[config.mk]
export PLATFORM = asap7
export DESIGN_NAME = mmio_bus_initiator
export DESIGN_NICKNAME = d
export VERILOG_FILES = /design/src/rtl/mmio_init_pkg.sv /design/src/rtl/mmio_bus_initiator_fifo.sv /design/src/rtl/mmio_bus_initiator.sv
export SDC_FILE = /design/constraint.sdc
export NUM_CORES = 1
export LEC_CHECK = 0
export BUFFER_PORTS_ARGS = -buffer_cell BUFx3_ASAP7_75t_R
export CORE_AREA = 1.5 1.5 25.8 26
export CORNER = TC
export DETAILED_ROUTE_END_ITERATION = 8
export DIE_AREA = 0 0 27.3 27.5
export GPL_TIMING_DRIVEN = 1
export PLACE_DENSITY = 0.73
export SETUP_SLACK_MARGIN = 40.0
export SYNTH_ARGS = -nofsm -noshare
export SYNTH_HDL_FRONTEND = slang
export SYNTH_SLANG_ARGS = --single-unit
[constraint.sdc]
# times in ps, capacitances in fF
create_clock -name clk -period 250 [get_ports clk]
set_input_delay 37.5 -clock clk [delete_from_list [all_inputs] [get_ports clk]]
set_output_delay 37.5 -clock clk [all_outputs]
set_load 0.5 [all_outputs]
[src/rtl/mmio_init_pkg.sv]
// Shared types for the MMIO bus initiator: FSM state and queued command layout.
package mmio_init_pkg;

  localparam int MMIO_ADDR_W   = 21;
  localparam int MMIO_DATA_W   = 32;
  localparam int TXN_CNT_WIDTH = 16;

  typedef enum logic [1:0] {IDLE, REQ, XFER, GAP} state_t;

  typedef struct packed {
    logic                   write;
    logic [MMIO_ADDR_W-1:0] addr;
    logic [MMIO_DATA_W-1:0] wdata;
  } mmio_cmd_t;

endpackage

[src/rtl/mmio_bus_initiator_fifo.sv]
// Synchronous first-word-fall-through FIFO. Pushes are dropped when full and
// pops are ignored when empty, so callers may strobe without pre-gating.
module sync_fifo #(
  parameter  int WIDTH = 8,
  parameter  int DEPTH = 4,
  localparam int AW    = $clog2(DEPTH)
) (
  input  logic             clk,
  input  logic             rst_n,
  input  logic             push,
  input  logic [WIDTH-1:0] wdata,
  input  logic             pop,
  output logic [WIDTH-1:0] rdata,
  output logic             full,
  output logic             empty,
  output logic [AW:0]      count
);

  logic [WIDTH-1:0] mem [DEPTH];
  logic [AW-1:0]    wr_ptr, rd_ptr;
  logic             do_push, do_pop;

  assign full    = (count == (AW+1)'(DEPTH));
  assign empty   = (count == '0);
  assign do_push = push && !full;
  assign do_pop  = pop && !empty;
  assign rdata   = mem[rd_ptr];

  // Storage needs no reset; occupancy tracking below decides what is valid.
  always_ff @(posedge clk) begin
    if (do_push) mem[wr_ptr] <= wdata;
  end

  // Pointers wrap naturally because DEPTH is a power of two.
  always_ff @(posedge clk or negedge rst_n) begin
    if (!rst_n) begin
      wr_ptr <= '0;
      rd_ptr <= '0;
      count  <= '0;
    end else begin
      if (do_push) wr_ptr <= wr_ptr + 1'b1;
      if (do_pop)  rd_ptr <= rd_ptr + 1'b1;
      case ({do_push, do_pop})
        2'b10:   count <= count + 1'b1;
        2'b01:   count <= count - 1'b1;
        default: count <= count;
      endcase
    end
  end

endmodule

[src/rtl/mmio_bus_initiator.sv]
// Bus-master bridge: queues streamed read/write commands and issues each as a
// single-cycle FPro MMIO transaction after winning the shared bus.
module mmio_bus_initiator
  import mmio_init_pkg::*;
#(
  parameter int ADDR_WIDTH = MMIO_ADDR_W,
  parameter int DATA_WIDTH = MMIO_DATA_W,
  parameter int CMD_DEPTH  = 4,
  parameter int RSP_DEPTH  = 4
) (
  input  logic                     clk,
  input  logic                     reset,
  input  logic                     cmd_valid,
  output logic                     cmd_ready,
  input  logic                     cmd_write,
  input  logic [ADDR_WIDTH-1:0]    cmd_addr,
  input  logic [DATA_WIDTH-1:0]    cmd_wdata,
  output logic                     rsp_valid,
  input  logic                     rsp_ready,
  output logic [DATA_WIDTH-1:0]    rsp_data,
  output logic                     bus_req,
  input  logic                     bus_gnt,
  output logic                     mmio_cs,
  output logic                     mmio_read,
  output logic                     mmio_write,
  output logic [ADDR_WIDTH-1:0]    mmio_addr,
  output logic [DATA_WIDTH-1:0]    mmio_wr_data,
  input  logic [DATA_WIDTH-1:0]    mmio_rd_data,
  output logic                     busy,
  output logic [TXN_CNT_WIDTH-1:0] txn_count
);

  localparam int CAW = $clog2(CMD_DEPTH);
  localparam int RAW = $clog2(RSP_DEPTH);

  state_t              state;
  logic                rdy_en;
  mmio_cmd_t           cmd_in, cmd_head;
  logic                cmd_full, cmd_empty, cmd_pop;
  logic [CAW:0]        cmd_count;
  logic [DATA_WIDTH-1:0] rsp_q;
  logic                rsp_full, rsp_empty, rsp_push;
  logic [RAW:0]        rsp_count;
  logic                eligible;

  assign cmd_in.write = cmd_write;
  assign cmd_in.addr  = MMIO_ADDR_W'(cmd_addr);
  assign cmd_in.wdata = MMIO_DATA_W'(cmd_wdata);

  // cmd_ready is held low until the first edge after reset release.
  assign cmd_ready = rdy_en && !cmd_full;
  assign rsp_valid = !rsp_empty;
  assign rsp_data  = rsp_empty ? '0 : rsp_q;
  assign busy      = (state != IDLE) || (cmd_count != '0);

  // Reads wait while the response FIFO is full so it can never overflow.
  assign eligible  = !cmd_empty && (cmd_head.write || rsp_count < (RAW+1)'(RSP_DEPTH));
  assign cmd_pop   = (state == XFER);
  assign rsp_push  = (state == XFER) && mmio_read && !rsp_full;

  sync_fifo #(.WIDTH($bits(mmio_cmd_t)), .DEPTH(CMD_DEPTH)) u_cmd_fifo (
    .clk   (clk),
    .rst_n (reset),
    .push  (cmd_valid && cmd_ready),
    .wdata (cmd_in),
    .pop   (cmd_pop),
    .rdata (cmd_head),
    .full  (cmd_full),
    .empty (cmd_empty),
    .count (cmd_count)
  );

  sync_fifo #(.WIDTH(DATA_WIDTH), .DEPTH(RSP_DEPTH)) u_rsp_fifo (
    .clk   (clk),
    .rst_n (reset),
    .push  (rsp_push),
    .wdata (mmio_rd_data),
    .pop   (rsp_valid && rsp_ready),
    .rdata (rsp_q),
    .full  (rsp_full),
    .empty (rsp_empty),
    .count (rsp_count)
  );

  // Marks the first cycle after reset release for cmd_ready.
  always_ff @(posedge clk or negedge reset) begin
    if (!reset) rdy_en <= 1'b0;
    else        rdy_en <= 1'b1;
  end

  // Bus FSM; all bus outputs are registered so strobes never glitch on inputs.
  always_ff @(posedge clk or negedge reset) begin
    if (!reset) begin
      state        <= IDLE;
      bus_req      <= 1'b0;
      mmio_cs      <= 1'b0;
      mmio_read    <= 1'b0;
      mmio_write   <= 1'b0;
      mmio_addr    <= '0;
      mmio_wr_data <= '0;
      txn_count    <= '0;
    end else begin
      case (state)
        IDLE: if (eligible) begin
          state   <= REQ;
          bus_req <= 1'b1;
        end
        REQ: if (bus_gnt) begin
          state        <= XFER;
          mmio_cs      <= 1'b1;
          mmio_write   <= cmd_head.write;
          mmio_read    <= !cmd_head.write;
          mmio_addr    <= ADDR_WIDTH'(cmd_head.addr);
          mmio_wr_data <= cmd_head.write ? DATA_WIDTH'(cmd_head.wdata) : '0;
        end
        XFER: begin
          // Grant is not re-checked here: the arbiter holds it while bus_req=1.
          state        <= GAP;
          bus_req      <= 1'b0;
          mmio_cs      <= 1'b0;
          mmio_read    <= 1'b0;
          mmio_write   <= 1'b0;
          mmio_addr    <= '0;
          mmio_wr_data <= '0;
          txn_count    <= txn_count + 1'b1;
        end
        GAP:     state <= IDLE;
        default: state <= IDLE;
      endcase
    end
  end

endmodule

[asap7_excerpts/config.mk]
# From asap7/config.mk (excerpt)
# A value set with ?= is a default, which the design's own settings replace.
export DONT_USE_CELLS          = *x1p*_ASAP7* *xp*_ASAP7*
export DONT_USE_CELLS          += SDF* ICG*
export IO_PLACER_H             ?= M4
export IO_PLACER_V             ?= M5
export PLACE_DENSITY ?= 0.60
export MIN_ROUTING_LAYER       ?= M2
export MIN_CLK_ROUTING_LAYER   ?= M4
export MAX_ROUTING_LAYER       ?= M7
[asap7_excerpts/tech.lef]
# From asap7/lef/asap7_tech_1x_201209.lef (excerpt)
LAYER M2
  TYPE ROUTING ;
  DIRECTION HORIZONTAL ;
  WIDTH 0.018 ;
  PITCH 0.045 0.036 ;
END M2
LAYER M3
  TYPE ROUTING ;
  DIRECTION VERTICAL ;
  PITCH 0.036 ;
  WIDTH 0.018 ;
END M3
LAYER M4
  TYPE ROUTING ;
  DIRECTION HORIZONTAL ;
  PITCH 0.048 ;
  WIDTH 0.024 ;
END M4
LAYER M5
  TYPE ROUTING ;
  DIRECTION VERTICAL ;
  PITCH 0.048 ;
  WIDTH 0.024 ;
END M5
LAYER M6
  TYPE ROUTING ;
  DIRECTION HORIZONTAL ;
  PITCH 0.064 ;
  WIDTH 0.032 ;
END M6
LAYER M7
  TYPE ROUTING ;
  DIRECTION VERTICAL ;
  PITCH 0.064 ;
  WIDTH 0.032 ;
  TYPE ROUTING ;
  DIRECTION VERTICAL ;
END M7
# From asap7/lef/asap7sc7p5t_28_R_1x_220121a.lef (excerpt)
SITE asap7sc7p5t
  CLASS CORE ;
  SIZE 0.054 BY 0.270 ;
END asap7sc7p5t
[asap7_excerpts/setRC.tcl]
# From asap7/setRC.tcl (excerpt)
# kohm/um and fF/um, for estimates until the routed wires are extracted.
set_layer_rc -layer M2 -resistance 4.62311E-02 -capacitance 1.84542E-01
set_layer_rc -layer M3 -resistance 3.63251E-02 -capacitance 1.53955E-01
set_layer_rc -layer M4 -resistance 2.03083E-02 -capacitance 1.89434E-01
set_layer_rc -layer M5 -resistance 1.93005E-02 -capacitance 1.71593E-01
set_layer_rc -layer M6 -resistance 1.18619E-02 -capacitance 1.76146E-01
set_layer_rc -layer M7 -resistance 1.25311E-02 -capacitance 1.47030E-01
set_wire_rc -signal -resistance 3.23151E-02 -capacitance 1.73323E-01
set_wire_rc -clock -resistance 5.13971E-02 -capacitance 1.44549E-01
[asap7_excerpts/cells.lib]
/* Excerpt of the cell library that the flow read, with its values unchanged. Cells: for some kinds
   of gate, the type with the most total area after synthesis of the first run. It also covers part
   of the worst setup path after layout of the first run. Some of that path's arcs have their delay
   table, with only the index points near the path's slews and loads. Of an arc's conditions, only
   those that set its delay on the path are kept. Units and nominal conditions, the same in each
   file, are given once. Everything else is left out. */
/* asap7/lib/NLDM/asap7sc7p5t_AO_RVT_TT_nldm_211120.lib.gz */
library (asap7sc7p5t_AO_RVT_TT_nldm_211120) {
  delay_model : table_lookup;
  capacitive_load_unit (1,ff);
  leakage_power_unit : "1pW";
  time_unit : "1ps";
  voltage_unit : "1V";
  input_threshold_pct_fall : 50;
  input_threshold_pct_rise : 50;
  nom_temperature : 25;
  nom_voltage : 0.7;
  output_threshold_pct_fall : 50;
  output_threshold_pct_rise : 50;
  slew_lower_threshold_pct_fall : 10;
  slew_lower_threshold_pct_rise : 10;
  slew_upper_threshold_pct_fall : 90;
  slew_upper_threshold_pct_rise : 90;
  operating_conditions (PVT_0P7V_25C) {
    process : 1;
    temperature : 25;
    voltage : 0.7;
  }
  cell (AO21x1_ASAP7_75t_R) {
    area : 0.08748;
    leakage_power () {
      value : 121.333;
    }
    pin (Y) {
      direction : output;
      function : "(A1 * A2) + (B)";
    }
    pin (A1) {
      direction : input;
      capacitance : 0.556025;
    }
    pin (A2) {
      direction : input;
      capacitance : 0.57002;
    }
    pin (B) {
      direction : input;
      capacitance : 0.570737;
    }
  }
}
/* asap7/lib/NLDM/asap7sc7p5t_INVBUF_RVT_TT_nldm_220122.lib.gz */
library (asap7sc7p5t_INVBUF_RVT_TT_nldm_211120) {
  lu_table_template (delay_template_7x7_x1) {
    variable_1 : input_net_transition;
    variable_2 : total_output_net_capacitance;
  }
  cell (BUFx6f_ASAP7_75t_R) {
    area : 0.1458;
    pin (Y) {
      direction : output;
      function : "A";
      timing () {
        related_pin : "A";
        timing_sense : positive_unate;
        timing_type : combinational;
        cell_rise (delay_template_7x7_x1) {
          index_1 ("10, 20, 40, 80");
          index_2 ("2.88, 5.76, 11.52, 23.04, 46.08");
          values ( \
            "16.4199, 18.8364, 23.095, 31.0416, 46.5694", \
            "19.7255, 22.1322, 26.3731, 34.3126, 49.7557", \
            "24.7103, 27.1907, 31.4782, 39.4574, 54.9336", \
            "31.5073, 34.1041, 38.4662, 46.4557, 61.9693" \
          );
        }
      }
    }
    pin (A) {
      direction : input;
      capacitance : 1.20287;
    }
  }
  cell (INVx1_ASAP7_75t_R) {
    area : 0.04374;
    leakage_power () {
      value : 51.1588;
    }
    pin (Y) {
      direction : output;
      function : "!A";
    }
    pin (A) {
      direction : input;
      capacitance : 0.619928;
    }
  }
}
/* asap7/lib/NLDM/asap7sc7p5t_OA_RVT_TT_nldm_211120.lib.gz */
library (asap7sc7p5t_OA_RVT_TT_nldm_211120) {
  lu_table_template (delay_template_7x7_x1) {
    variable_1 : input_net_transition;
    variable_2 : total_output_net_capacitance;
  }
  cell (OA211x2_ASAP7_75t_R) {
    area : 0.11664;
    pin (Y) {
      direction : output;
      function : "(A1 * B * C) + (A2 * B * C)";
      timing () {
        related_pin : "B";
        timing_sense : positive_unate;
        timing_type : combinational;
        when : "(A1 * A2 * C)";
        cell_fall (delay_template_7x7_x1) {
          index_1 ("5, 10, 20, 40");
          index_2 ("1.44, 2.88");
          values ( \
            "35.09, 39.0991", \
            "36.8354, 40.8781", \
            "40.1358, 44.159", \
            "47.7278, 51.6978" \
          );
        }
      }
    }
    pin (A1) {
      direction : input;
      capacitance : 0.488092;
    }
    pin (A2) {
      direction : input;
      capacitance : 0.516908;
    }
    pin (B) {
      direction : input;
      capacitance : 0.393812;
    }
    pin (C) {
      direction : input;
      capacitance : 0.404454;
    }
  }
  cell (OA21x2_ASAP7_75t_R) {
    area : 0.10206;
    leakage_power () {
      value : 177.822;
    }
    pin (Y) {
      direction : output;
      function : "(A1 * B) + (A2 * B)";
    }
    pin (A1) {
      direction : input;
      capacitance : 0.554684;
    }
    pin (A2) {
      direction : input;
      capacitance : 0.584891;
    }
    pin (B) {
      direction : input;
      capacitance : 0.572654;
    }
  }
}
/* asap7/lib/NLDM/asap7sc7p5t_SEQ_RVT_TT_nldm_220123.lib */
library (asap7sc7p5t_SEQ_RVT_TT_nldm_220123) {
  lu_table_template (delay_template_7x7) {
    variable_1 : input_net_transition;
    variable_2 : total_output_net_capacitance;
  }
  cell (DFFASRHQNx1_ASAP7_75t_R) {
    area : 0.37908;
    pin (QN) {
      direction : output;
      function : "IQN";
      timing () {
        related_pin : "CLK";
        timing_sense : non_unate;
        timing_type : rising_edge;
        cell_rise (delay_template_7x7) {
          index_1 ("10, 20");
          index_2 ("0.72, 1.44");
          values ( \
            "53.0107, 58.1956", \
            "56.3661, 61.5683" \
          );
        }
      }
    }
    pin (CLK) {
      direction : input;
      capacitance : 0.462899;
    }
    pin (D) {
      direction : input;
      capacitance : 0.561679;
    }
    pin (RESETN) {
      direction : input;
      capacitance : 0.73979;
    }
    pin (SETN) {
      direction : input;
      capacitance : 1.07945;
    }
    ff (IQN,IQNN) {
      clear : "!SETN";
      clocked_on : "CLK";
      next_state : "!D";
      preset : "!RESETN";
    }
  }
  cell (DFFHQNx1_ASAP7_75t_R) {
    area : 0.2916;
    leakage_power () {
      value : 229.737;
    }
    pin (QN) {
      direction : output;
      function : "IQN";
    }
    pin (CLK) {
      direction : input;
      capacitance : 0.474736;
    }
    pin (D) {
      direction : input;
      capacitance : 0.558822;
    }
    ff (IQN,IQNN) {
      clocked_on : "CLK";
      next_state : "!D";
    }
  }
}
/* asap7/lib/NLDM/asap7sc7p5t_SIMPLE_RVT_TT_nldm_211120.lib.gz */
library (asap7sc7p5t_SIMPLE_RVT_TT_nldm_211120) {
  lu_table_template (delay_template_7x7_x1) {
    variable_1 : input_net_transition;
    variable_2 : total_output_net_capacitance;
  }
  cell (NAND2x1_ASAP7_75t_R) {
    area : 0.08748;
    pin (Y) {
      direction : output;
      function : "(!A) + (!B)";
      timing () {
        related_pin : "A";
        timing_sense : negative_unate;
        timing_type : combinational;
        cell_fall (delay_template_7x7_x1) {
          index_1 ("40, 80, 160");
          index_2 ("0.72, 1.44");
          values ( \
            "13.2224, 16.3091", \
            "16.2852, 20.5129", \
            "19.0939, 25.0875" \
          );
        }
      }
    }
    pin (A) {
      direction : input;
      capacitance : 0.990183;
    }
    pin (B) {
      direction : input;
      capacitance : 0.990331;
    }
  }
}
Word level (Yosys, flattened, before mapping):

Memories as Yosys holds them, arrays and structs flattened.
Cells that the tools add are included.

* eq/ne operators: 11
* reduce and logical (&&, ||, !) cells: 29
* mux-type cells: 23
* order comparisons: 1
* add/sub/neg operators: 9

Operators with widths (number)
* $mux W32: 3
* $pmux W32 S2: 1
* $pmux W21 S2: 1
* $mux W21: 1
* $add A16 B1 Y16 const B: 1
* $pmux W3 S2: 2
* $logic_and A1 B1 Y1: 10
* $reduce_bool A2 Y1: 5
* $add A2 B1 Y2 const B: 4
* $eq A2 B2 Y1 const B: 4
* $mux W1: 8
* $pmux W1 S2: 4
* $pmux W2 S4: 1
* $add A3 B1 Y3 const B: 2
* $eq A2 B1 Y1 const B: 3
* $eq A3 B3 Y1 const B: 2
* $logic_not A3 Y1: 2
* $reduce_and A2 Y1: 3
* $sub A3 B1 Y3 const B: 2
* $logic_not A1 Y1: 5
* $mux W2: 2
* $ne A2 B2 Y1 const B: 2
* $lt A3 B3 Y1 const B: 1
* $reduce_bool A3 Y1: 1
* other kinds (2): 3

* output and inout bits: 108
* logic and storage cells: 90
* memories kept: 2
* bits in writable memories: 344
* input port bits: 91
* register bits after elaboration: 90

Memory list
* u_cmd_fifo.mem: depth 4, bits a word 54, rd ports 1, clocked after memory_dff 0, write ports 1, RTL line mmio_bus_initiator_fifo.sv:19 `logic [WIDTH-1:0] mem [DEPTH];`
* u_rsp_fifo.mem: depth 4, bits a word 32, rd ports 1, clocked after memory_dff 0, write ports 1, RTL line mmio_bus_initiator_fifo.sv:19

Logic depth before layout (Yosys ltp):

Gate-level depths: netlist of the first run.

* word-level depth: 7
* mapped depth: 7
* depth with buffers taken out: 4

Hierarchy:

From an unflattened synthesis of the first run, not the netlist that was laid out.

* cells, all modules: 2211
* area, all modules: 290.113 µm²

Modules (own cells, without submodules)
* sync_fifo (u_cmd_fifo): times used 1, cells each 1164, area an instance 147.462 µm², seq. area each 65.639 µm²
* sync_fifo (u_rsp_fifo): times used 1, cells each 708, area an instance 92.321 µm², seq. area each 39.978 µm²
* mmio_bus_initiator: times used 1, cells each 339, area an instance 50.330 µm², seq. area each 28.810 µm²

Worst setup path before layout of the first run:

No wires, ideal clock.

* path type: flip-flop to flip-flop
* from: reg u_cmd_fifo.count[1]
* to: mem u_cmd_fifo.mem[3][44] in the netlist's numbering
* cell stages (with the launch flop): 7
* setup slack: -13.1 ps
* period minus slack after synthesis: 263.1 ps
* path buffers: 2
* setup time: 18.1 ps
* data arrival time: 245.0 ps
* cell sequence: DFFASRHQNx1 -> NAND2x1 -> OA211x2 -> AND3x1 -> BUFx2 -> BUFx2 -> OA21x2

* word-level cells in the longest chain between the ends: 7

Ends and longest elaborated chain
* start: declaration: RTL line mmio_bus_initiator_fifo.sv:16 `output logic [AW:0] count`
* start signal: assignment: RTL line mmio_bus_initiator_fifo.sv:44 `2'b10: count <= count + 1'b1;`
* start signal: assignment: RTL line mmio_bus_initiator_fifo.sv:45 `2'b01: count <= count - 1'b1;`
* start signal: assignment: RTL line mmio_bus_initiator_fifo.sv:46 `default: count <= count;`
* $eq A3 B3 Y1 *: RTL line mmio_bus_initiator_fifo.sv:23 `assign full = (count == (AW+1)'(DEPTH));`
* $logic_not A1 Y1 *: RTL line mmio_bus_initiator_fifo.sv:25, mmio_bus_initiator.sv:51
* $logic_and A1 B1 Y1: RTL line mmio_bus_initiator.sv:51 `assign cmd_ready = rdy_en && !cmd_full;`
* $logic_and A1 B1 Y1: RTL line mmio_bus_initiator.sv:64 `.push (cmd_valid && cmd_ready),`
* $logic_and A1 B1 Y1 *: RTL line mmio_bus_initiator_fifo.sv:25 `assign do_push = push && !full;`
* $mux W1 *: RTL line mmio_bus_initiator_fifo.sv:31 `if (do_push) mem[wr_ptr] <= wdata;`
* $mux W1 (not written as such) *: RTL line mmio_bus_initiator_fifo.sv:31
* end: declaration: RTL line mmio_bus_initiator_fifo.sv:19

Every way passes the cells marked *; elsewhere a longest branch is shown, timed or not.

Worst setup path after layout of the first run:

* from: reg u_rsp_fifo.rd_ptr[0]
* to: out rsp_data[11]

* word-level cells in the longest chain between the ends: 2

Ends and longest elaborated chain
* start: declaration: RTL line mmio_bus_initiator_fifo.sv:20 `logic [AW-1:0] wr_ptr, rd_ptr;`
* start signal: assignment: RTL line mmio_bus_initiator_fifo.sv:42 `if (do_pop) rd_ptr <= rd_ptr + 1'b1;`
* $mem_v2 Z4 W32
* $mux W32: RTL line mmio_bus_initiator.sv:53 `assign rsp_data = rsp_empty ? '0 : rsp_q;`
* end: declaration: RTL line mmio_bus_initiator.sv:20 `output logic [DATA_WIDTH-1:0] rsp_data,`

Every way passes these cells.

Use of the excerpt's cells after synthesis of the first run:

Instances and area
* DFFHQNx1: number 344, area of all instances 100.310 µm²
* DFFASRHQNx1: number 90, area of all instances 34.117 µm²
* AO21x1: number 291, area of all instances 25.457 µm²
* OA21x2: number 222, area of all instances 22.657 µm²
* INVx1: number 436, area of all instances 19.071 µm²
* OA211x2: number 122, area of all instances 14.230 µm²
* NAND2x1: number 128, area of all instances 11.197 µm²
* BUFx6f: number 3, area of all instances 0.437 µm²
* types not in the excerpt (23): number 787, area of all instances 76.837 µm²
* total: number 2423, area of all instances 304.314 µm²

Cell delays on the worst setup path of the routed design of the first run:

Loads are pin plus wire capacitance. Wire resistance can move a delay away from a plain table lookup.

* path type: flip-flop to output port
* launch clock arrival: 96.8 ps

Arcs
* DFFASRHQNx1: arc CLK -> QN, edge in and out rise -> rise, input wire delay 0.0 ps, input slew 16.5 ps, load capacitance 1.22 fF, cell delay 58.8 ps
* BUFx6f: arc A -> Y, edge in and out rise -> rise, input wire delay 0.0 ps, input slew 23.9 ps, load capacitance 11.12 fF, cell delay 26.2 ps
* BUFx6f: arc A -> Y, edge in and out rise -> rise, input wire delay 2.4 ps, input slew 23.1 ps, load capacitance 19.41 fF, cell delay 29.3 ps
* NAND2x1: arc A -> Y, edge in and out rise -> fall, input wire delay 5.9 ps, input slew 40.4 ps, load capacitance 0.80 fF, cell delay 13.6 ps
* OA211x2: arc B -> Y, edge in and out fall -> fall, input wire delay 0.1 ps, input slew 14.0 ps, load capacitance 1.05 fF, cell delay 37.0 ps
* OA21x2: arc A2 -> Y, edge in and out fall -> fall, input wire delay 0.2 ps, input slew 14.0 ps, load capacitance 0.66 fF, cell delay 24.5 ps
* BUFx3: arc A -> Y, edge in and out fall -> fall, input wire delay 0.0 ps, input slew 8.6 ps, load capacitance 0.74 fF, cell delay 16.7 ps

* data arrival time: 311.7 ps
* required time: 212.5 ps
* setup slack: -99.2 ps

==> results list, run 1 <==
- Status: finished, violations left
* Failing checks: setup timing
- In the final design database the tool counted 2998 nets.
* Hold Crit Class: input port to flop
- Final total power: 11.5 mW
- The first global-routing pass estimated 12000 um of wire.
- Traced cell by cell, the critical path runs through BUFx6f > BUFx6f > NAND2x1 > OA211x2 > OA21x2 > BUFx3.
- Place WS: -16.3 ps
* Most Frequent Cell on Critical Path: BUFx6f_ASAP7_75t_R
- Maximum root-to-sink buffer count: 3
- Sink Count: 434
- Die height: 27.5 um
- For this run the aggregate overflow at the end of global routing stands at 0.
* Worst reg-to-reg path cell count: 8
- Combinational logic is responsible for 50.6% of the overall power.
- Kind of launch point of the worst setup path: flop
* Worst setup skew after layout: 11.9 ps
- CTS H-tree lvls: 1
- Origin of the worst min-delay path: cmd_addr[13]
- Post-Route Setup TNS: -19148 ps
- Pin count of the biggest net entering global routing: 92
- The number of slew-limit violations in the final report was 0.
* Synth Warn #: 1
- Xor/xnor cell area share of the yosys netlist: 1.39%
* Proportion of power drawn by the clock network: 13.1%
- Post-synth cell types: 31
- The number of global-route vias before repair came to 22.3k.
- Setup violations remaining at the end of the flow were counted as 461.
- The wire-length estimate of the detail-placed layout is 4600 um.
- Sequential fraction of the synthesis area: 44.2%
- Avg Vias per Cell: 8.16
- Across all hold checks on the routed design, the worst slack comes to 5.13 ps.
* Clock tree from TritonCTS: built
- Based on the critical path, the design can be clocked at up to 2.86 GHz.
- The critical path contains buffers and inverters numbering 3 combined.
- Final non-filler cell area: 372 um2
- Adder-cell share of the synthesized area: 0%
- Clock latency on the worst-skew pair, taken at its later pin, is 99 ps.
- Largest family of logic cells by synthesized area: compound AO/OA/AOI/OAI gates
- The most used flip-flop cell after synthesis is DFFHQNx1_ASAP7_75t_R.
- CP max FO: 22
* # port buffers: 198
* Internal power summed over all cells: 7.52 mW
- In the final layout, the share of cells above drive strength 1 is 36.3%.
- The final layout contains routed wiring with a total length of 8050 um.
- Destination of the worst register-to-register timing path: u_rsp_fifo.mem[0][3]$_DFFE_PP_
- Buffer type at the clock tree root: BUFx8_ASAP7_75t_R
- Largest stage delay on the critical path: 59 ps
- After detailed placement, the design holds a cell count of 2771.
- Dividing the final minimum period by the clock period gives 140%.
- Compound-cell area share of the yosys netlist: 22.1%
* Count of standard-cell rows: 90
- Counting instances, the worst hold path has a depth of 4.
- 199 I/O pins were placed.
* Data arrival time of the critical path: 312 ps
* Simple logic cell fraction of the synthesized area: 19.8%
- Total routed wire length on the M2 layer: 2770 um
- STA classifies the critical path endpoint as a primary output.
* Proportion of total power due to net switching: 34.8%
- Dividing the detail-routed wire length by the instance count gives 2.59 um.
- DRC violation count after routing: 0
- CTS Buf Count: 25
* Total Die Area: 751 um2
* Endpoint, Worst Hold: u_cmd_fifo.mem[3][45]$_DFFE_PP_
- At the end of routability-driven placement, the weighted congestion stood at 0.568.
- Sequential cells burn 36.4% of the power.
* Synthesis-to-finish area growth: 22.2%
- Flip-flop and latch count after synthesis: 434
* Switching component of the power: 4.02 mW
- For the pin with the worst max-slew slack, the measured transition is 127 ps.
- In the synthesized netlist, the number of instances is 2423.
- Number of detailed-routing iterations run before antenna repair: 4
- The floorplan step set the die width to 27.3 um.
- Subtracting the final worst setup slack from the clock period gives 349 ps.
- Data on the critical path is required at its endpoint by 213 ps.
- In this design, the largest share of critical-path delay is due to buffers and inverters.
- Cell area reported after detailed placement: 328 um2
- Setup repair after global routing could not meet its margin everywhere.
- Number of max-cap violations: 0
- Post-DRT Antenna Nets: 0
* Share of the core filled with cells: 63.1%
- Reported leakage power: 347 nW
- The worst pin sits at a relative slew slack of 60.3%.
- After layout, the worst setup slack is -99.2 ps.
* Reg-to-reg setup timing slack: -55 ps
- Averaged over all synthesized cells, the footprint is 0.126 um2.
- The number of antenna diodes in the final layout is 0.
- Initial core utilization: 51.7%
- Worst supply voltage drop on vdd: 0.0129 V
* Areal power density over the cells: 31000 mW/mm2
- The largest individual stage delay along the critical path comes from the cell DFFASRHQNx1_ASAP7_75t_R.
* Class of the most critical setup path: flop to primary output
- For this run, the number of standard cells in the final layout without fillers is 3106.
* M4 layer wire length in the routed design: 1080 um
* Syn Std Cell Area: 304 um2
* Count of endpoints failing hold in the final timing report: 0
- In the global route stage, overall resource usage came out at 12.1%.
- Share of flip-flops with an asynchronous set or reset: 20.7%
* M3 wire len: 4000 um
* Launching point of the worst reg2reg path: state[1]$_DFFE_PN0P_
- Vias: 25.4k
* Clock-pin slew on the worst setup and hold paths: 18 ps
- Standard cell core area: 589 um2
- The first routing iteration left 709 violations.
==> timing repair <==
action                                  CTS  global route
gates resized for setup                 135            77
gates cloned                             43            15
endpoints found under the setup margin  537           540
hold buffers                            169             2
hold endpoints to repair                440             2
pin swaps                               110           103
setup buffers                            41            19
==> routing by layer <==
| layer | GRT usage (%) | part of all wire [%] | vias up |
|---|---|---|---|
| M7 | 0 | 0 | - |
| M6 | 0 | 0 | 0 |
| M5 | 1.84 | 2.5 | 0 |
| M4 | 2.26 | 13 | 188 |
| M3 | 25.4 | 50 | 2208 |
| M2 | 29.4 | 34 | 13700 |
| M1 | - | - | 9250 |
==> worst register-to-register path, stage by stage, from the launching register on <==
cell	delay, ps
DFFASRHQNx1_ASAP7_75t_R	67
BUFx6f_ASAP7_75t_R	26
BUFx12f_ASAP7_75t_R	17
OR3x2_ASAP7_75t_R	53
BUFx6f_ASAP7_75t_R	33
BUFx6f_ASAP7_75t_R	18
BUFx6f_ASAP7_75t_R	19
OR5x1_ASAP7_75t_R	47
OA21x2_ASAP7_75t_R	19
==> how the worst max path moves through the flow <==
stage                                           from                         endpoint  slack, ps  cells after the start
finish              u_rsp_fifo.rd_ptr[0]$_DFFE_PN0P_                     rsp_data[11]        -99                      6
floorplan            u_cmd_fifo.count[1]$_DFFE_PN0P_  u_cmd_fifo.mem[0][36]$_DFFE_PP_         -4                      6
global placement                state[0]$_DFFE_PN0P_  u_rsp_fifo.mem[2][14]$_DFFE_PP_        -12                      5
detailed placement              state[0]$_DFFE_PN0P_  u_rsp_fifo.mem[2][14]$_DFFE_PP_        -16                      5
global route        u_rsp_fifo.rd_ptr[0]$_DFFE_PN0P_                      rsp_data[4]       -111                      6
CTS                 u_rsp_fifo.rd_ptr[0]$_DFFE_PN0P_                      rsp_data[0]        -98                      6
==> power groups by stage <==
stage / Sequential, mW / Clock [mW] / Combinational (mW)
after floorplan: 4.23 / 0 / 4.36
after detailed placement: 4.28 / 0 / 5.27
after global routing: 4.24 / 1.56 / 6.07
after CTS: 4.20 / 1.51 / 5.65
after global placement: 4.26 / 0 / 5.21
final: 4.20 / 1.51 / 5.84
==> registers in the layout, summed over array words and instances (netlist names) <==
signal / flops
bus_req: 1
mmio_addr: 21
mmio_cs: 1
mmio_read: 1
mmio_wr_data: 32
mmio_write: 1
rdy_en: 1
state: 2
txn_count: 16
u_cmd_fifo.count: 3
u_cmd_fifo.mem: 216
u_cmd_fifo.rd_ptr: 2
u_cmd_fifo.wr_ptr: 2
u_rsp_fifo.count: 3
u_rsp_fifo.mem: 128
u_rsp_fifo.rd_ptr: 2
u_rsp_fifo.wr_ptr: 2
==> cell usage in the layout, fill, tap and decap left out, types with 3 or more instances in the layout <==
master,count
NAND2x1_ASAP7_75t_R,125
BUFx16f_ASAP7_75t_R,24
OR2x2_ASAP7_75t_R,6
AND3x1_ASAP7_75t_R,26
BUFx2_ASAP7_75t_R,178
INVx2_ASAP7_75t_R,7
NOR2x1_ASAP7_75t_R,55
BUFx24_ASAP7_75t_R,3
OR4x1_ASAP7_75t_R,63
OR5x1_ASAP7_75t_R,133
BUFx8_ASAP7_75t_R,3
OA211x2_ASAP7_75t_R,122
AND4x1_ASAP7_75t_R,164
BUFx12f_ASAP7_75t_R,39
BUFx3_ASAP7_75t_R,280
BUFx10_ASAP7_75t_R,6
BUFx4_ASAP7_75t_R,4
INVx1_ASAP7_75t_R,428
AND2x2_ASAP7_75t_R,6
INVx3_ASAP7_75t_R,4
OA21x2_ASAP7_75t_R,222
BUFx6f_ASAP7_75t_R,105
XNOR2x2_ASAP7_75t_R,21
NOR2x2_ASAP7_75t_R,4
OR3x2_ASAP7_75t_R,5
DFFASRHQNx1_ASAP7_75t_R,90
OR3x1_ASAP7_75t_R,9
AND4x2_ASAP7_75t_R,4
TIEHIx1_ASAP7_75t_R,91
AO32x1_ASAP7_75t_R,33
BUFx4f_ASAP7_75t_R,5
NAND2x2_ASAP7_75t_R,3
AO21x1_ASAP7_75t_R,291
XNOR2x1_ASAP7_75t_R,4
DFFHQNx1_ASAP7_75t_R,344
==> kinds of logic (layout without fill, tap and decap cells) <==
family	after synthesis	count (layout)
buffers and inverters	680	1091
AOI/OAI and AO/OA	676	676
and+or+nand+nor	606	608
DFF	434	434
xor gates and xnor gates	26	26
other	1	91
==> synthesized netlist by cell type, types with 3 or more instances <==
cell | instances | area (um2)
BUFx6f_ASAP7_75t_R | 3 | 0.437
NOR2x1_ASAP7_75t_R | 58 | 5.07
BUFx3_ASAP7_75t_R | 58 | 5.07
DFFHQNx1_ASAP7_75t_R | 344 | 100
OR2x2_ASAP7_75t_R | 6 | 0.525
XNOR2x2_ASAP7_75t_R | 21 | 3.37
XNOR2x1_ASAP7_75t_R | 4 | 0.700
AND3x1_ASAP7_75t_R | 29 | 2.54
OA21x2_ASAP7_75t_R | 222 | 22.7
AO32x1_ASAP7_75t_R | 33 | 3.85
OR4x1_ASAP7_75t_R | 63 | 6.43
AO21x1_ASAP7_75t_R | 291 | 25.5
OA211x2_ASAP7_75t_R | 122 | 14.2
AND4x1_ASAP7_75t_R | 168 | 17.1
BUFx2_ASAP7_75t_R | 182 | 13.3
INVx1_ASAP7_75t_R | 436 | 19.1
AND2x2_ASAP7_75t_R | 6 | 0.525
OR5x1_ASAP7_75t_R | 133 | 15.5
NAND2x1_ASAP7_75t_R | 128 | 11.2
OR3x1_ASAP7_75t_R | 13 | 1.14
DFFASRHQNx1_ASAP7_75t_R | 90 | 34.1
==> area by class of cell <==
cell class                 instances  area (um2)
fill                            2745         217
sequential                       434         134
tap                              180        5.25
tie                               91        3.98
inverter                         437        19.3
multi-input combinational       1310         133
clock inverter                     6        1.01
clock buffer                      40        9.20
timing repair buffer             608        65.7
Power figures use the tool's default switching activity.
==> run 2, diff against run 1 <==
ABC_AREA = 1   (was not set)
CORE_AREA = 1.5 1.5 24.8 25   (was 1.5 1.5 25.8 26)
DIE_AREA = 0 0 26.3 26.5   (was 0 0 27.3 27.5)
==> run 2 against run 1 <==
Net effect: the run still ends with setup timing unresolved; clock-buffer cell count down 5; register-to-register slack about the same; global-route usage down 0.91 points; first-iteration DRC count down 56%; core utilization up 10 points; synthesized area down 8.1%; clock skew down 0.83 ps; worst hold slack worse by 1.4 ps; maximum frequency down 2.1%; final area up 6.6%; combinational power down 6.8%; via count down 17%.
==> results list, run 2 <==
- In this run the worst setup path begins at u_rsp_fifo.rd_ptr[0]$_DFFE_PN0P_.
- WL per Instance: 2.39 um
- Between clock sinks in the finished design, the worst skew comes to 11.0 ps.
- Sort of element at the end of the critical path: primary output
* Total wire length: 6920 um
* Post-DRT Antenna Nets: 0
* Syn Std Cell Area: 280 um2
- Pin count of the biggest net entering global routing: 57
- The first global-routing pass estimated 10300 um of wire.
- Switching component of the power: 3.91 mW
- STA puts the critical path data arrival time at 319 ps.
- In this run, synthesis produced a sequential element count of 434.
* Status: finished, violations left
- Once layout is complete, the cells apart from fillers number 2896.
- The number of different library cells used by synthesis comes to 32.
- The global routing stage identified its most utilized layer as M3.
- Number of global-route vias before repair: 19.5k
- The clock passes through at most 3 buffers.
* Commonest cells post-synth: NAND2x1_ASAP7_75t_R, DFFHQNx1_ASAP7_75t_R, OAI21x1_ASAP7_75t_R
- Leaving out fill and tap cells, the most frequent cell in the layout is DFFHQNx1_ASAP7_75t_R.
* Synth Warn #: 1
- Worst reg-to-reg path cell count: 10
- After clock tree synthesis, the clock-pin slew on the worst setup and hold paths is 18 ps.
* Number of flip-flops in the largest register: 216
- On the final layout, the worst hold slack is 3.74 ps.
* CTS H-tree lvls: 1
- 0 antenna diodes ended up in the layout.
* Launching point of the worst reg2reg path: u_cmd_fifo.count[1]$_DFFE_PN0P_
- Once detailed placement completed, the half-perimeter wirelength came to 4020 um.
* DRC violation count after routing: 0
- After floorplanning, the core was divided into 86 placement rows.
* Proportion of power drawn by the clock network: 13.7%
- The tree is rooted in a BUFx8_ASAP7_75t_R.
* Synthesis-to-finish area growth: 41.7%
* Kind of launch point of the worst setup path: flop
- Setup violations remaining at the end of the flow were counted as 444.
- Areal power density over the cells: 28900 mW/mm2
- Area leader, netlist: DFFHQNx1_ASAP7_75t_R
- The setup path with the least slack is of type flop to primary output.
- Ranked by total cell area, the synthesized netlist is headed by DFFHQNx1_ASAP7_75t_R, NAND2x1_ASAP7_75t_R, DFFASRHQNx1_ASAP7_75t_R, OAI21x1_ASAP7_75t_R, AO21x1_ASAP7_75t_R.
* Measured slew at the worst slew-check pin: 185 ps
- Subtracting the final worst setup slack from the clock period gives 357 ps.
- The later pin in the worst-skew pair is clocked with a latency of 99 ps.
- The floorplan step set the die width to 26.3 um.
- The final reports fail on setup timing.
- Number of detailed-routing iterations run before antenna repair: 4
- Place WS: -31.5 ps
- In this run the critical register-to-register path is captured at u_cmd_fifo.mem[2][38]$_DFFE_PP_.
- More flip-flops sit in one register than any other, and that register is u_cmd_fifo.mem.
- Largest registers ranked by flip-flop count: u_cmd_fifo.mem: 216 flops, u_rsp_fifo.mem: 128 flops, mmio_wr_data: 32 flops
- The number of slew-limit violations in the final report is 0.
- 199 I/O pins were placed.
* Reg-to-reg setup timing slack: -55 ps
- Dividing the detail-routed via count by the number of cells gives 7.28.
* Top cell type's share of synthesized area: 35.9%
- The number of clock buffers added by TritonCTS is 24.
- Post-Synthesis Cells: 1949
* Most instantiated library cell after synthesis: NAND2x1_ASAP7_75t_R
- Among all flip-flop cells after synthesis, the most frequent one is DFFHQNx1_ASAP7_75t_R.
- For this configuration, the core starts out at a cell density of 51.7%.
- Across all layers, the routed design uses 21.1k vias.
* # port buffers: 198
* Average instance area after synthesis: 0.143 um2
- M4 routing resource usage after global routing: 2.17%
- Of all nets on the critical path, the largest fanout is 32.
- Of the total power, registers draw 38.9%.
- Following the worst setup path forward leads to its endpoint at rsp_data[11].
* Unrepaired setup endpoints after global routing: true
- In the layout the commonest cells are DFFHQNx1_ASAP7_75t_R, BUFx3_ASAP7_75t_R, NAND2x2_ASAP7_75t_R.
- Combinational fraction of design power: 47.4%
- Proportion of total power due to net switching: 34.1%
* Share of the clock period used by the worst path: 143%
* Slew headroom: 42.3%
* Standard cell core area: 540 um2
- Die height: 26.5 um
- Number of nets at the end of the flow: 2797
- Global routing consumed, over all layers together, 11.2% of the routing resources.
- Measured on the finished design, the core utilization comes to 73.3%.
* Final-layout fill cell count: 2206
- Total Die Area: 697 um2
- Global routing used 25.1% of the available M3 tracks.
- Layout cell share with drive strength beyond 1: 52.6%
- Final global-route overflow total: 0
- After layout, the worst setup slack is -107 ps.
* Worst EP required: 213 ps
* Maximum clock rate: 2.80 GHz
* Internal power summed over all cells: 7.56 mW
- Clock tree from TritonCTS: built
- The first routing iteration left 311 violations.
* Worst supply voltage drop on vdd: 0.0100 V
- Number of max-cap violations: 0
- Count of endpoints failing hold in the final timing report: 0
- Once placement completed, the tool counted placed cells totaling 2428.
- Routability-driven placement finished with a final weighted congestion of 0.547.
- Sink Count: 434
* Hold Crit Class: input port to flop
- Share of flip-flops with an asynchronous set or reset: 20.7%
- Reported leakage power: 416 nW
- GRT M2 Usage: 24.8%
- Sequential fraction of the synthesis area: 48.1%
- For the final routed database, the setup TNS stands at -18263 ps.
-- run 2: changes by cell type after synthesis, sizes merged, moves of 100 or more --
cell,change
NAND2,+273
OA211,-122
AND4,-166
OR5,-133
BUF,-100
INV,-340
OAI21,+266
-- run 2: cells by family after synthesis --
family	after synthesis	share of synthesized area, %
other	1	0.0156
AO/OA/AOI/OAI	793	29.6
AND/OR/NAND/NOR	455	14.6
flip-flops	434	48.1
buffers and inverters	240	6.19
XOR/XNOR	26	1.49
-- run 2: metrics by stage --
stage | total power [mW] | instance area (um2)
6_report | 11.5 | 396
5_1_grt | 11.8 | 396
4_1_cts | 10.9 | 378
3_5_place_dp | 8.93 | 322
3_3_place_gp | 8.86 | 322
2_1_floorplan | 7.90 | 299
-- run 2: layout make-up --
class	instances	area, um2	area share, %
Tie cell	91	3.98	1.00
Inverter	97	4.97	1.25
Timing Repair Buffer	782	89.4	22.6
Clock buffer	35	9.54	2.41
Multi-Input combinational cell	1275	148	37.3
Clock inverter	9	1.08	0.272
Sequential cell	434	134	33.9
Timing Repair inverter	1	0.0583	0.0147
Tap cell	172	5.02	1.27
-- run 2: worst min path at each step --
stage	end	depth (start not counted)	slack (ps)	start
floorplan	bus_req$_DFFE_PN0P_	0	16	reset
global route	u_cmd_fifo.mem[0][25]$_DFFE_PP_	5	0.1	cmd_wdata[25]
finish	u_cmd_fifo.mem[2][25]$_DFFE_PP_	5	4	cmd_wdata[25]
CTS	u_cmd_fifo.mem[2][35]$_DFFE_PP_	5	0.2	cmd_addr[3]
detailed placement	u_cmd_fifo.mem[0][5]$_DFFE_PP_	1	51	u_cmd_fifo.mem[0][5]$_DFFE_PP_
global placement	u_cmd_fifo.mem[0][29]$_DFFE_PP_	1	50	u_cmd_fifo.mem[0][29]$_DFFE_PP_
-- run 2: layer usage --
| layer | vias to the layer above | routed length, um | share of wire, % |
|---|---|---|---|
| M1 | 7938 | - | - |
| M2 | 11800 | 2410 | 35 |
| M7 | - | 0 | 0 |
| M6 | 0 | 0 | 0 |
| M3 | 1186 | 3730 | 54 |
| M4 | 168 | 598 | 8.6 |
| M5 | 0 | 179 | 2.6 |
-- run 2: critical path: stages, from the launching register on --
cell	delay, ps
DFFASRHQNx1_ASAP7_75t_R	70
BUFx6f_ASAP7_75t_R	33
AO21x1_ASAP7_75t_R	34
AO21x1_ASAP7_75t_R	25
AOI21x1_ASAP7_75t_R	17
BUFx3_ASAP7_75t_R	20
-- run 2: what timing repair did --
item | in CTS | in global routing
gates resized for setup | 305 | 245
gates cloned | 59 | 14
setup buffers | 42 | 67
pin swaps | 98 | 56
hold buffers | 235 | 7
endpoints found under the setup margin | 537 | 540
hold endpoints to repair | 439 | 12
-- run 2: power groups by stage --
stage | sequential (mW) | clock [mW] | combinational, mW
2_1_floorplan | 4.41 | 0 | 3.49
3_3_place_gp | 4.46 | 0 | 4.40
3_5_place_dp | 4.48 | 0 | 4.46
4_1_cts | 4.42 | 1.58 | 4.93
5_1_grt | 4.51 | 1.63 | 5.66
6_report | 4.46 | 1.57 | 5.44
==> run 3, diff against run 2 <==
MAX_ROUTING_LAYER = M5   (was not set)
==> run 3 against run 2 <==
Net effect: the run still ends with setup timing unresolved; sequential power is essentially flat; clock skew grew 2.4 ps; critical endpoint unchanged; register-to-register slack is essentially flat; power shrank 0.37%; critical path depth grew 1; clock power shrank 8%; via count shrank 1.7%; combinational power grew 1%; worst hold slack lost 0.36 ps; non-clock buffer count shrank 16.
==> results list, run 3 (same netlist as run 2, synthesis figures left out) <==
* Final critical path time including I/O delays and setup: 348 ps
- After detailed routing, the average wire length per cell comes to 2.35 um.
* Top Ports: 199
- Area used by sequential logic in the layout: 134 um2
- Most Frequent Cell on Critical Path: AO21x1_ASAP7_75t_R
- The startpoint identified for the worst hold timing path is cmd_addr[1].
- The library cells used most frequently in the layout, excluding fill and tap cells, are DFFHQNx1_ASAP7_75t_R, NAND2x2_ASAP7_75t_R, BUFx3_ASAP7_75t_R.
- Unrepaired setup endpoints after global routing: true
* CTS H-tree lvls: 1
- The finished layout holds 2879 standard cells, fillers aside.
- The run finished, with violations left.
- The first detailed-routing pass took 4 iterations.
* X dimension of the die: 26.3 um
- The initial utilization of the core area, before any placement, comes to 51.7%.
- After filler insertion, the fill cell instance count of the layout stands at 2205.
- At the pin with the least slew margin, the transition time is 125 ps.
- Total wire length: 6760 um
- Data arrival time of the critical path: 310 ps
- In this run the worst path has a maximum fanout of 13.
- Die height: 26.5 um
- Counting tap cells, the placed design contains a total of 2432 instances.
* Reg-to-reg setup timing slack: -56 ps
* Launching point of the worst reg2reg path: state[1]$_DFFE_PN0P_
* Reported leakage power: 413 nW
- Routability-driven placement finished with a final weighted congestion of 0.600.
- Number of DRC markers in iteration 0: 362
- The number of cells on the worst reg-to-reg path is 10.
* Destination of the worst register-to-register timing path: u_rsp_fifo.mem[0][27]$_DFFE_PP_
* Maximum clock rate: 2.88 GHz
* Number of max-cap violations: 0
- Sort of element at the end of the critical path: primary output
* Largest stage delay on the critical path: 69 ps
- The critical path in this run is classified as flop to primary output.
* Hold Crit Class: input port to flop
- DRC violation count after routing: 0
* Max Transition Viols Final: 0
- Headroom to the max-slew limit came out at 61.1%.
* CTS Buf Count: 24
- Worst path top cell family by delay: buffers and inverters
- Diodes inserted: 0
* Count of endpoints failing hold in the final timing report: 0
- Layout cell share with drive strength beyond 1: 52.1%
- Synthesis-to-finish area growth: 41.3%
- The longest clock path from root to sink contains 3 buffers.
* Pin count of the biggest net entering global routing: 37
- Number of global-route vias before repair: 19.6k
- STA classifies the critical path startpoint as a flop.
- The critical path runs through a total of 6 cells.
- Dividing the detail-routed via count by the number of cells gives 7.20.
- Vias: 20.7k
- The largest registers in the layout are u_cmd_fifo.mem: 216 flops, u_rsp_fifo.mem: 128 flops, mmio_wr_data: 32 flops.
- For hold timing, the worst endpoint is u_cmd_fifo.mem[0][33]$_DFFE_PP_.
- Cell area reported after detailed placement: 322 um2
* Standard cell core area: 540 um2
- Final critical-path setup slack: -97.6 ps
- The total overflow left after global routing is 0.
- Worst EP required: 213 ps
* Switching component of the power: 3.88 mW
- Combinational logic is responsible for 48.2% of the overall power.
- Share of the clock period used by the worst path: 139%
- Together, buffers and inverters on the worst path number 3.
- Chain of cells forming the critical path: BUFx6f > BUFx12f > AO21x1 > AO21x1 > AOI21x1 > BUFx3
- Of the total power, the share spent switching nets is 33.9%.
- Overall fraction of global-route tracks in use: 14.4%
* Post-Route Setup TNS: -19612 ps
- Worst supply voltage drop on vdd: 0.0116 V
* Fraction of power consumed by sequential logic: 39.2%
- Internal power summed over all cells: 7.55 mW
* Detail Placement HPWL: 4110 um
- In this run the remaining antenna-violating nets after routing total 0.
* Number of flip-flops in the largest register: 216
- Along the worst hold path, the cell count comes to 5.
* Share of the core filled with cells: 73.1%
- Combined area of the multi-input logic cells: 148 um2
* Worst-Skew Late Latency: 100 ps
- Leaving out fill and tap cells, the most frequent cell in the layout is DFFHQNx1_ASAP7_75t_R.
* Count of standard-cell rows: 86
- Worst setup skew after layout: 13.4 ps
* Clock-pin slew on the worst setup and hold paths: 20 ps
- Number of nets at the end of the flow: 2781
* Total Die Area: 697 um2
- The first global-routing pass estimated 10300 um of wire.
- Number of setup violations in the final report: 454
* Proportion of power drawn by the clock network: 12.6%
* Biggest register: u_cmd_fifo.mem
- Clock tree synthesis found a total of 434 sinks.
* Worst-path cell with the longest stage delay: DFFASRHQNx1_ASAP7_75t_R
- Final non-filler cell area: 395 um2
- Dividing total power by cell area gives a power density of 28900 mW/mm2.
* Clock tree from TritonCTS: built
- Clock tree synthesis selected as its root buffer the cell BUFx8_ASAP7_75t_R.
- # port buffers: 198
- The final reports fail on setup timing.
==> run 3: tightest hold or removal path: stages <==
cell and delay (ps):
BUFx2_ASAP7_75t_R 15, BUFx3_ASAP7_75t_R 16, BUFx2_ASAP7_75t_R 26, NAND2x2_ASAP7_75t_R 15, OAI21x1_ASAP7_75t_R 7
==> run 3: worst max path at each step <==
stage | from | to | slack, ps
finish | u_rsp_fifo.rd_ptr[1]$_DFFE_PN0P_ | rsp_data[11] | -98
global route | u_rsp_fifo.rd_ptr[1]$_DFFE_PN0P_ | rsp_data[11] | -107
CTS | u_rsp_fifo.count[1]$_DFFE_PN0P_ | rsp_data[5] | -101
detailed placement | u_cmd_fifo.count[0]$_DFFE_PN0P_ | u_cmd_fifo.mem[1][48]$_DFFE_PP_ | -33
global placement | u_cmd_fifo.count[2]$_DFFE_PN0P_ | u_cmd_fifo.mem[0][19]$_DFFE_PP_ | -30
floorplan | u_cmd_fifo.count[0]$_DFFE_PN0P_ | u_cmd_fifo.mem[3][32]$_DFFE_PP_ | -32
==> run 3: layer usage <==
| layer | wire length, um | track usage (%) | up-vias | share of wire (%) |
|---|---|---|---|---|
| M1 | - | - | 7906 | - |
| M2 | 2360 | 24.3 | 11500 | 35 |
| M3 | 3630 | 25.1 | 1117 | 54 |
| M4 | 557 | 1.90 | 168 | 8.2 |
| M5 | 203 | 1.97 | 0 | 3.0 |
| M6 | 0 | - | 0 | 0 |
| M7 | 0 | - | - | 0 |
==> run 3: final cells by class <==
type	count	share of cell area [%]
tie cells	91	1.01
clock inverters	6	0.196
clock buffers	37	2.20
multi-input cells	1276	37.5
repair buffers	766	22.5
well taps	172	1.27
inverters	97	1.22
flip-flops and latches	434	34.0
==> run 3: power groups by stage <==
stage | clock network [mW] | logic, mW | registers (mW)
global route | 1.50 | 5.73 | 4.52
CTS | 1.45 | 5.09 | 4.44
finish | 1.44 | 5.51 | 4.47
floorplan | 0 | 3.49 | 4.41
detailed placement | 0 | 4.46 | 4.48
global placement | 0 | 4.41 | 4.46
==> run 3: repair_timing <==
action                                  in CTS  in global routing
hold buffers                               222                  0
hold endpoints to repair                   382                  0
setup buffers                               60                 54
gates cloned                                57                 11
endpoints found under the setup margin     538                541
gates resized for setup                    389                176
pin swaps                                  105                 75
==> run 3: per-stage QoR <==
| step | setup slack, ps | hold WS, ps | power (mW) |
|---|---|---|---|
| CTS | -101 | 0.346 | 11.0 |
| finish | -97.6 | 3.38 | 11.4 |
| floorplan | -32.3 | 16.3 | 7.90 |
| detailed placement | -32.6 | 49.9 | 8.94 |
| global placement | -30.3 | 49.4 | 8.87 |
| global route | -107 | 0.101 | 11.8 |
